## src/rtl/sdram_refresh_handler.sv

```systemverilog
// SDRAM refresh handler: queues refresh interrupts, arbitrates for the command bus,
// then issues PRECHARGE-ALL followed by one or more AUTO REFRESH commands.
module sdram_refresh_handler #(
    parameter int T_RP        = 3,
    parameter int T_RFC       = 9,
    parameter int MAX_PENDING = 8,
    parameter int PEND_W      = 4,
    parameter int TMR_W       = 8
) (
    input  logic              clk,
    input  logic              reset,
    input  logic              ref_int,
    input  logic              ref_grant,
    output logic              ref_req,
    output logic              ref_busy,
    output logic [2:0]        cmd,
    output logic              a10,
    output logic              ref_done,
    output logic [PEND_W-1:0] pending,
    output logic              overflow
);

    localparam logic [2:0] CMD_NOP  = 3'b111;
    localparam logic [2:0] CMD_PRE  = 3'b010;
    localparam logic [2:0] CMD_AREF = 3'b001;

    localparam logic [PEND_W-1:0] PEND_ZERO = PEND_W'(0);
    localparam logic [PEND_W-1:0] PEND_ONE  = PEND_W'(1);
    localparam logic [PEND_W-1:0] PEND_MAX  = PEND_W'(MAX_PENDING);
    localparam logic [TMR_W-1:0]  TMR_ZERO  = TMR_W'(0);
    localparam logic [TMR_W-1:0]  TMR_ONE   = TMR_W'(1);
    // Wait states are entered one cycle after the command, hence the load of T-2.
    localparam logic [TMR_W-1:0]  RP_LOAD   = TMR_W'((T_RP  > 1) ? T_RP  - 2 : 0);
    localparam logic [TMR_W-1:0]  RFC_LOAD  = TMR_W'((T_RFC > 1) ? T_RFC - 2 : 0);

    typedef enum logic [2:0] {
        S_IDLE     = 3'd0,
        S_REQ      = 3'd1,
        S_PRE      = 3'd2,
        S_WAIT_RP  = 3'd3,
        S_AREF     = 3'd4,
        S_WAIT_RFC = 3'd5,
        S_DONE     = 3'd6
    } state_t;

    typedef struct packed {
        logic       req;
        logic       busy;
        logic       done;
        logic [2:0] cmd;
        logic       a10;
    } out_t;

    state_t            state_r;
    logic [TMR_W-1:0]  timer_r;
    out_t              out_r;
    logic [PEND_W-1:0] pend_nxt_s;
    logic              ovf_set_s;
    logic              dec_s;

    // Moore output pattern presented while the FSM sits in state s.
    function automatic out_t outs_for(input state_t s);
        out_t o;
        o = '{req: 1'b0, busy: 1'b0, done: 1'b0, cmd: CMD_NOP, a10: 1'b0};
        case (s)
            S_REQ:      o.req = 1'b1;
            S_PRE:      begin o.req = 1'b1; o.busy = 1'b1; o.cmd = CMD_PRE; o.a10 = 1'b1; end
            S_WAIT_RP:  begin o.req = 1'b1; o.busy = 1'b1; end
            S_AREF:     begin o.req = 1'b1; o.busy = 1'b1; o.cmd = CMD_AREF; end
            S_WAIT_RFC: begin o.req = 1'b1; o.busy = 1'b1; end
            S_DONE:     begin o.busy = 1'b1; o.done = 1'b1; end
            default:    o.req = 1'b0;
        endcase
        return o;
    endfunction

    assign {ref_req, ref_busy, ref_done, cmd, a10} = out_r;
    assign dec_s = (state_r == S_AREF);

    // Next pending count; a coincident request and issue cancel, even when full.
    always_comb begin
        pend_nxt_s = pending;
        ovf_set_s  = 1'b0;
        if (ref_int && !dec_s) begin
            if (pending == PEND_MAX) begin
                ovf_set_s = 1'b1;
            end else begin
                pend_nxt_s = pending + PEND_ONE;
            end
        end else if (!ref_int && dec_s) begin
            pend_nxt_s = pending - PEND_ONE;
        end else begin
            pend_nxt_s = pending;
        end
    end

    // Pending counter and sticky overflow flag.
    always_ff @(posedge clk or posedge reset) begin
        if (reset) begin
            pending  <= PEND_ZERO;
            overflow <= 1'b0;
        end else begin
            pending  <= pend_nxt_s;
            overflow <= overflow | ovf_set_s;
        end
    end

    // Refresh sequencer with registered outputs taken from the next state.
    always_ff @(posedge clk or posedge reset) begin
        if (reset) begin
            state_r <= S_IDLE;
            timer_r <= TMR_ZERO;
            out_r   <= outs_for(S_IDLE);
        end else begin
            case (state_r)
                S_IDLE: begin
                    if (pending != PEND_ZERO) begin
                        state_r <= S_REQ;
                        out_r   <= outs_for(S_REQ);
                    end else begin
                        state_r <= S_IDLE;
                    end
                end
                S_REQ: begin
                    if (ref_grant) begin
                        state_r <= S_PRE;
                        out_r   <= outs_for(S_PRE);
                    end else begin
                        state_r <= S_REQ;
                    end
                end
                S_PRE: begin
                    if (T_RP == 1) begin
                        state_r <= S_AREF;
                        out_r   <= outs_for(S_AREF);
                    end else begin
                        state_r <= S_WAIT_RP;
                        timer_r <= RP_LOAD;
                        out_r   <= outs_for(S_WAIT_RP);
                    end
                end
                S_WAIT_RP: begin
                    if (timer_r == TMR_ZERO) begin
                        state_r <= S_AREF;
                        out_r   <= outs_for(S_AREF);
                    end else begin
                        timer_r <= timer_r - TMR_ONE;
                    end
                end
                S_AREF: begin
                    if (T_RFC != 1) begin
                        state_r <= S_WAIT_RFC;
                        timer_r <= RFC_LOAD;
                        out_r   <= outs_for(S_WAIT_RFC);
                    end else if (pend_nxt_s != PEND_ZERO) begin
                        state_r <= S_AREF;
                        out_r   <= outs_for(S_AREF);
                    end else begin
                        state_r <= S_DONE;
                        out_r   <= outs_for(S_DONE);
                    end
                end
                S_WAIT_RFC: begin
                    // Banks are still closed, so further refreshes skip the precharge.
                    if (timer_r != TMR_ZERO) begin
                        timer_r <= timer_r - TMR_ONE;
                    end else if (pending != PEND_ZERO) begin
                        state_r <= S_AREF;
                        out_r   <= outs_for(S_AREF);
                    end else begin
                        state_r <= S_DONE;
                        out_r   <= outs_for(S_DONE);
                    end
                end
                S_DONE: begin
                    state_r <= S_IDLE;
                    out_r   <= outs_for(S_IDLE);
                end
                default: begin
                    state_r <= S_IDLE;
                    timer_r <= TMR_ZERO;
                    out_r   <= outs_for(S_IDLE);
                end
            endcase
        end
    end

endmodule

```

## config.mk

```make
export PLATFORM = asap7
export DESIGN_NAME = sdram_refresh_handler
export DESIGN_NICKNAME = d
export VERILOG_FILES = /design/src/rtl/sdram_refresh_handler.sv
export SDC_FILE = /design/constraint.sdc
export NUM_CORES = 1
export LEC_CHECK = 0
export ABC_AREA = 1
export BUFFER_PORTS_ARGS = -buffer_cell BUFx2_ASAP7_75t_R
export CAP_MARGIN = 30
export CORE_MARGIN = 1.5
export CORE_UTILIZATION = 53
export CORNER = TC
export CTS_CLUSTER_SIZE = 16
export DETAILED_ROUTE_END_ITERATION = 10
export GPL_TIMING_DRIVEN = 1
export PLACE_DENSITY = 0.82
export SETUP_SLACK_MARGIN = 10.0
export SYNTH_ARGS = -nofsm -noshare
export SYNTH_HDL_FRONTEND = slang
export SYNTH_SLANG_ARGS = --single-unit
export TNS_END_PERCENT = 10
```

## constraint.sdc

```tcl
# times in ps, capacitances in fF
create_clock -name clk -period 270 [get_ports clk]
set_input_delay 0 -clock clk [delete_from_list [all_inputs] [get_ports clk]]
set_output_delay 0 -clock clk [all_outputs]
set_load 2 [all_outputs]
```

==> results of run 1 <==
==> registers in the layout (all words and copies together) (netlist names) <==
register / cells
ref_busy: 1
ref_done: 1
state_r: 3
cmd: 3
overflow: 1
a10: 1
ref_req: 1
timer_r: 8
pending: 4
==> worst max-delay path by stage <==
stage                  to  slack (ps)  cells after the start
3_3_place_gp          a10           4                      8
6_report       timer_r[4]         0.3                      8
3_5_place_dp       cmd[2]          -1                      9
5_1_grt        timer_r[4]          -6                      8
4_1_cts        pending[2]           2                      8
2_1_floorplan  pending[2]         -11                      8
==> routing by layer <==
| metal | GRT usage [%] | vias to the layer above | routed length (um) |
|---|---|---|---|
| M5 | 1.13 | 0 | 3 |
| M6 | 0 | 0 | 0 |
| M7 | 0 | - | 0 |
| M1 | - | 655 | - |
| M4 | 1.55 | 8 | 24 |
| M3 | 13.6 | 70 | 248 |
| M2 | 11.9 | 933 | 159 |
==> Yosys cell counts <==
cell type	count	share of area, %
AND2x4	1	0.64
INVx1	28	5.4
AOI21x1	5	2.6
AND3x4	2	1.8
NAND3x1	6	4.2
DFFASRHQNx1	23	38
TIEHIx1	1	0.19
OA22x2	1	0.64
BUFx3	1	0.38
XOR2x2	5	3.5
AO21x1	6	2.3
NOR3x1	3	2.1
XNOR2x2	1	0.70
INVx4	3	1.2
OAI21x1	21	11
NOR2x2	2	1.3
NAND2x1	20	7.7
NAND3x2	1	1.3
AND3x1	4	1.5
INVx5	2	0.90
NAND2x2	2	1.3
OR3x1	3	1.2
INVx2	2	0.51
OA211x2	1	0.51
AND2x2	6	2.3
NOR2x1	11	4.2
FAx1	1	0.90
OA21x2	4	1.8
==> cell families (layout without fill, tap and decap cells) <==
| group | Yosys count | count (layout) |
|---|---|---|
| simple gates | 61 | 61 |
| compound gates | 38 | 38 |
| buf+inv | 36 | 95 |
| flops | 23 | 23 |
| xor+xnor | 6 | 6 |
| fa+ha+maj | 1 | 1 |
| other cells | 1 | 23 |
==> timing repair <==
action / 4_1_cts / 5_1_grt
pin swaps: 4 / 14
setup buffers: 5 / 11
endpoints found under the hold margin: 16 / 0
endpoints found under the setup margin: 19 / 20
gates resized for setup: 3 / 2
hold buffers: 4 / 0
==> worst max-delay path: stages, from the launching register on <==
cell         delay, ps
DFFASRHQNx1         90
INVx4               23
NAND2x2             15
NOR2x1              17
NOR2x2              21
INVx4               14
AOI21x1             26
BUFx6f              28
OAI21x1             12
==> area by class of cell <==
type | instances | area (um^2) | area share, %
multi-input cells | 106 | 12.4 | 40.6
clock buffers | 4 | 0.423 | 1.39
inverters | 35 | 1.82 | 5.98
repair buffers | 56 | 4.80 | 15.7
tie cells | 23 | 1.01 | 3.30
well taps | 46 | 1.34 | 4.40
flip-flops and latches | 23 | 8.72 | 28.6
==> power groups by stage <==
| stage | sequential, mW | clock (mW) | combinational (mW) |
|---|---|---|---|
| global placement | 0.192 | 0 | 0.519 |
| finish | 0.189 | 0.0585 | 0.595 |
| global route | 0.191 | 0.0609 | 0.620 |
| CTS | 0.188 | 0.0594 | 0.553 |
| detailed placement | 0.193 | 0 | 0.530 |
| floorplan | 0.195 | 0 | 0.401 |
==> per-stage QoR <==
| step | utilization [%] | cells | TNS [ps] | cell area [um^2] | hold slack (ps) |
|---|---|---|---|---|---|
| 2_1_floorplan | - | 188 | -21.2 | 23.8 | 12.0 |
| 3_3_place_gp | 69.1 | 269 | 0 | 28.1 | 34.1 |
| 3_5_place_dp | 69.1 | 269 | -1.20 | 28.1 | 35.3 |
| 4_1_cts | 72.4 | 282 | 0 | 29.4 | 3.76 |
| 5_1_grt | 75.1 | 293 | -45.2 | 30.5 | 6.14 |
| 6_report | 75.1 | 293 | 0 | 30.5 | 6.24 |
==> placed cells by master (no fill, tap or decap) <==
master       count
NOR2x2           3
OA211x2          1
NAND3x1          6
INVx2            3
AND2x2           6
OA21x2           4
OR3x1            3
BUFx3           34
OA22x2           1
AOI21x1          5
DFFASRHQNx1     23
AND3x4           3
AND3x1           3
TIEHIx1         23
OAI21x1         21
NAND2x2          3
NOR2x1          10
AO21x2           1
NAND3x2          1
FAx1             1
XNOR2x2          1
BUFx10           1
BUFx2           22
NAND2x1         19
XOR2x2           5
AND2x4           1
INVx4            3
AO21x1           5
INVx1           27
BUFx6f           3
NOR3x1           3
INVx5            2
==> impl_metrics.env, run 1 <==
export IMPL_cap_violations=0
export IMPL_rrSetupSlack_ps=0.3
export IMPL_synth_compound_area_share_pct=18.6
export IMPL_synthXorXnorAreaFrac_pct=4.23
export IMPL_fp_coreArea_um2=40.6
export IMPL_wire_per_inst_um=1.48
export IMPL_synth_simple_area_share_pct=29.5
export IMPL_min_period_over_period_pct=99.9
export IMPL_postLayoutSetupSlackWorst_ps=0.345
export IMPL_routed_wl_um=435
export IMPL_numCtsBuffers=3
export IMPL_ys_warn_count=1
export IMPL_die_area_um2=91.3
export IMPL_die_height_um=9.56
export IMPL_p_total_mw=0.842
export IMPL_drt_pass1_iterations=2
export IMPL_initial_utilization_pct=56.1
export IMPL_r2r_start="state_r[0]"
export IMPL_ios=16
export IMPL_slew_violations=0
export IMPL_port_buffers=15
export IMPL_cts_root_buf="BUFx2"
export IMPL_gp_congestion=0.491
export IMPL_yosys_area_share_adder_pct=0.896
export IMPL_powerDensity_nw_per_um2=27600
export IMPL_hold_path_class="in2reg"
export IMPL_holdPathStages=6
export IMPL_setup_viol=0
export IMPL_clkPwrFrac_pct=6.9
export IMPL_grt_pass1_vias=1562
export IMPL_grt_pass1_wl_um=687
export IMPL_ys_types=28
export IMPL_synthesis_area_um2=22.8
export IMPL_syn_area_per_cell_um2=0.137
export IMPL_fin_skew_ps=6.19
export IMPL_max_vdd_ir_drop_mv=8.78
export IMPL_cp_max_fo=5
export IMPL_cts_path_max_buffers=2
export IMPL_htreeDepth=1
export IMPL_nets=253
export IMPL_area_delta_synth_final_pct=33.8
export IMPL_p_comb_share_pct=70.6
export IMPL_tightest_slew_ps=139
export IMPL_syn_inst=166
export IMPL_dieWidth_um=9.56
export IMPL_synth_comb_area_leader="simple AND/OR/NAND/NOR gates"
export IMPL_diodes=0
export IMPL_n_fill_cell=195
export IMPL_grtUsageTotal_pct=5.90
export IMPL_arrival_ps=300
export IMPL_drc=0
export IMPL_whs_endpoint="overflow"
export IMPL_num_rows=23
export IMPL_cts_tree="done"
export IMPL_drtIter0Drc=10
export IMPL_hold_violations=0
export IMPL_ys_ff_latch=23
export IMPL_grt_max_degree=16
export IMPL_route_vias_total=1666
export IMPL_crit_path_end_kind="flip-flop"
export IMPL_min_period_ps=270
export IMPL_rsz0062_at_grt="yes"
export IMPL_worst_r2r_endpoint="timer_r[4]"
export IMPL_p_int_mw=0.455
export IMPL_viasPerCell=5.69
export IMPL_seqPwrFrac_pct=22.4
export IMPL_insertion_delay_ps=50
export IMPL_status="finished clean"
export IMPL_min_delay_start="ref_int"
export IMPL_crit_required_ps=300
export IMPL_final_layout_size_suffix_gt1_share_pct=39.7
export IMPL_start_kind="flip-flop"
export IMPL_hpwlAfterDp_um=332
export IMPL_r2r_cells=8
export IMPL_pre_cts_ws_ps=-1.20
export IMPL_cts_sinks=23
export IMPL_globalRouteOverflowTotal=0
export IMPL_p_sw_mw=0.387
export IMPL_max_freq_mhz=3710
export IMPL_criticalPathCategory="reg2reg"
export IMPL_seq_area_frac_synth_pct=38.3
export IMPL_p_leak_nw=23.6
export IMPL_slew_headroom_pct=56.4
export IMPL_clk_pin_slew_worst_paths_ps=43
export IMPL_antenna_left=0
export IMPL_worstSetupStartpoint="state_r[0]"
export IMPL_switching_share_pct=46.0
Note: power is estimated with default switching activity, not from simulation.
==> run 2: changes to the inputs <==
- PLACE_DENSITY: 0.82 -> 0.8
==> run 2 against run 1 <==
Global-route usage shrank 0.24 points. Via count shrank 4.3%. Die area is the same. Setup slack gained 1.7 ps. Combinational power shrank 4.0%. Total power shrank 5.0%. Wire length shrank 7.4%. Register-to-register slack gained 2 ps. Non-clock buffer count shrank 8. Final cell count shrank 2.7%. Cell area shrank 3.3%.
==> impl_metrics.env, run 2 (same netlist as run 1, synthesis figures left out) <==
export IMPL_powerDensity_nw_per_um2=27100
export IMPL_drt_pass1_iterations=3
export IMPL_htreeDepth=1
export IMPL_p_int_mw=0.425
export IMPL_path_depth=8
export IMPL_rsz0062_at_grt="yes"
export IMPL_diodes=0
export IMPL_placed_cell_area_um2=28.0
export IMPL_wire_per_inst_um=1.41
export IMPL_min_period_ps=268
export IMPL_path_cells="NAND2x2 -> NOR2x2 -> NAND3x2 -> NOR2x1 -> AOI21x1 -> BUFx3 -> OAI21x1 -> OAI21x1"
export IMPL_cp_max_fo=4
export IMPL_grt_pass1_wl_um=673
export IMPL_regMostFlops="timer_r"
export IMPL_nets=245
export IMPL_critical_path_endpoint="timer_r[3]"
export IMPL_die_area_um2=91.3
export IMPL_hpwlAfterDp_um=331
export IMPL_antenna_left=0
export IMPL_cp_slowest_stage_delay_ps=80
export IMPL_p_sw_mw=0.375
export IMPL_p_comb_share_pct=71.3
export IMPL_cts_path_max_buffers=2
export IMPL_final_cells=285
export IMPL_viasPerCell=5.60
export IMPL_cts_sinks=23
export IMPL_routed_wl_um=403
export IMPL_cpMaxStageDelayCell="DFFASRHQNx1"
export IMPL_worst_r2r_endpoint="timer_r[3]"
export IMPL_layout_common_cells="INVx1 (27), BUFx3 (26), DFFASRHQNx1 (23), TIEHIx1 (23), BUFx2 (23)"
export IMPL_slew_headroom_pct=59.5
export IMPL_hold_path_class="in2reg"
export IMPL_port_buffers=15
export IMPL_worstSetupStartpoint="timer_r[1]"
export IMPL_cp_common_cell="OAI21x1"
export IMPL_die_height_um=9.56
export IMPL_insertion_delay_ps=49
export IMPL_grt_max_degree=15
export IMPL_tns_ps=0
export IMPL_final_common_cell="INVx1"
export IMPL_dieWidth_um=9.56
export IMPL_r2r_start="timer_r[1]"
export IMPL_n_fill_cell=201
export IMPL_switching_share_pct=46.8
export IMPL_start_kind="flip-flop"
export IMPL_cts_root_buf="BUFx2"
export IMPL_clkPwrFrac_pct=5.7
export IMPL_num_rows=23
export IMPL_multiInputGateArea_um2=12.2
export IMPL_crit_path_end_kind="flip-flop"
export IMPL_route_vias_total=1595
export IMPL_grt_pass1_vias=1544
export IMPL_p_leak_nw=22.0
export IMPL_setup_viol=0
export IMPL_reg_top3="timer_r: 8 flops, pending: 4 flops"
export IMPL_r2r_cells=8
export IMPL_rrSetupSlack_ps=2
export IMPL_clk_pin_slew_worst_paths_ps=38
export IMPL_stdcell_area_um2=29.5
export IMPL_drtIter0Drc=34
export IMPL_max_freq_mhz=3730
export IMPL_gp_congestion=0.495
export IMPL_fp_coreArea_um2=40.6
export IMPL_initial_utilization_pct=56.1
export IMPL_max_vdd_ir_drop_mv=9.51
export IMPL_slew_violations=0
export IMPL_criticalPathCategory="reg2reg"
export IMPL_ios=16
export IMPL_area_delta_synth_final_pct=29.4
export IMPL_fin_util_pct=72.7
export IMPL_grtUsageTotal_pct=5.66
export IMPL_crit_required_ps=305
export IMPL_final_layout_size_suffix_gt1_share_pct=37.2
export IMPL_hold_violations=0
export IMPL_arrival_ps=303
export IMPL_fin_skew_ps=4.74
export IMPL_globalRouteOverflowTotal=0
export IMPL_regArea_um2=8.72
export IMPL_status="finished clean"
export IMPL_largest_reg_flops=8
export IMPL_cts_tree="done"
export IMPL_critPathTopFamily="simple AND/OR/NAND/NOR gates"
export IMPL_critPathBufInv=1
export IMPL_drc=0
export IMPL_min_period_over_period_pct=99.2
export IMPL_cap_violations=0
export IMPL_seqPwrFrac_pct=23.0
export IMPL_p_total_mw=0.800
export IMPL_post_place_cells=268
export IMPL_tightest_slew_ps=130
export IMPL_numCtsBuffers=3
## run 2: cell count changes in the layout (fill, tap and decap cells not counted), sizes merged
cell  before  now
BUF       60   52
## run 2: timing repair
item / 4_1_cts / 5_1_grt
endpoints found under the hold margin: 15 / 0
resized for setup: 3 / 0
cloned: 0 / 0
hold buffers: 4 / 0
pin swaps: 5 / 9
setup buffers: 0 / 9
endpoints found under the setup margin: 18 / 20
## run 2: final cells by class
cell class / instances / area share, %
multi-input combinational: 106 / 41.4
timing repair buffer: 48 / 13.9
sequential: 23 / 29.6
inverter: 35 / 6.18
tap: 46 / 4.55
clock buffer: 4 / 0.989
tie: 23 / 3.41
## run 2: how the worst min path moves through the flow
stage          startpoint  endpoint  slack, ps  cells after the start
6_report          ref_int  overflow          5                      6
5_1_grt           ref_int  overflow          4                      6
4_1_cts           ref_int  overflow          5                      6
3_5_place_dp        reset  ref_busy         34                      2
3_3_place_gp        reset  ref_busy         33                      2
2_1_floorplan   ref_grant       a10         12                      2
## run 2: per-layer routing
metal	global-route usage (%)	vias up	wire [um]
M3	12.7	73	223
M1	-	639	-
M7	0	-	0
M2	11.4	875	138
M4	1.78	8	36
M6	0	0	0
M5	1.23	0	5
## run 2: worst min-delay path, delay by kind of cell
family,cells,cell delay [ps]
compound gates,1,8
simple gates,1,14
buf+inv,4,53
## run 2: power groups by stage
| stage | combinational (mW) | clock, mW | sequential [mW] |
|---|---|---|---|
| 2_1_floorplan | 0.401 | 0 | 0.195 |
| 3_3_place_gp | 0.516 | 0 | 0.191 |
| 3_5_place_dp | 0.527 | 0 | 0.192 |
| 4_1_cts | 0.533 | 0.0461 | 0.189 |
| 5_1_grt | 0.597 | 0.0489 | 0.187 |
| 6_report | 0.571 | 0.0453 | 0.184 |
## run 2: per-stage QoR
stage	hold WS (ps)	worst slack, ps
2_1_floorplan	12.0	-10.9
3_3_place_gp	33.2	3.85
3_5_place_dp	34.1	-1.26
4_1_cts	5.43	-4.81
5_1_grt	4.25	-5.78
6_report	5.27	2.07
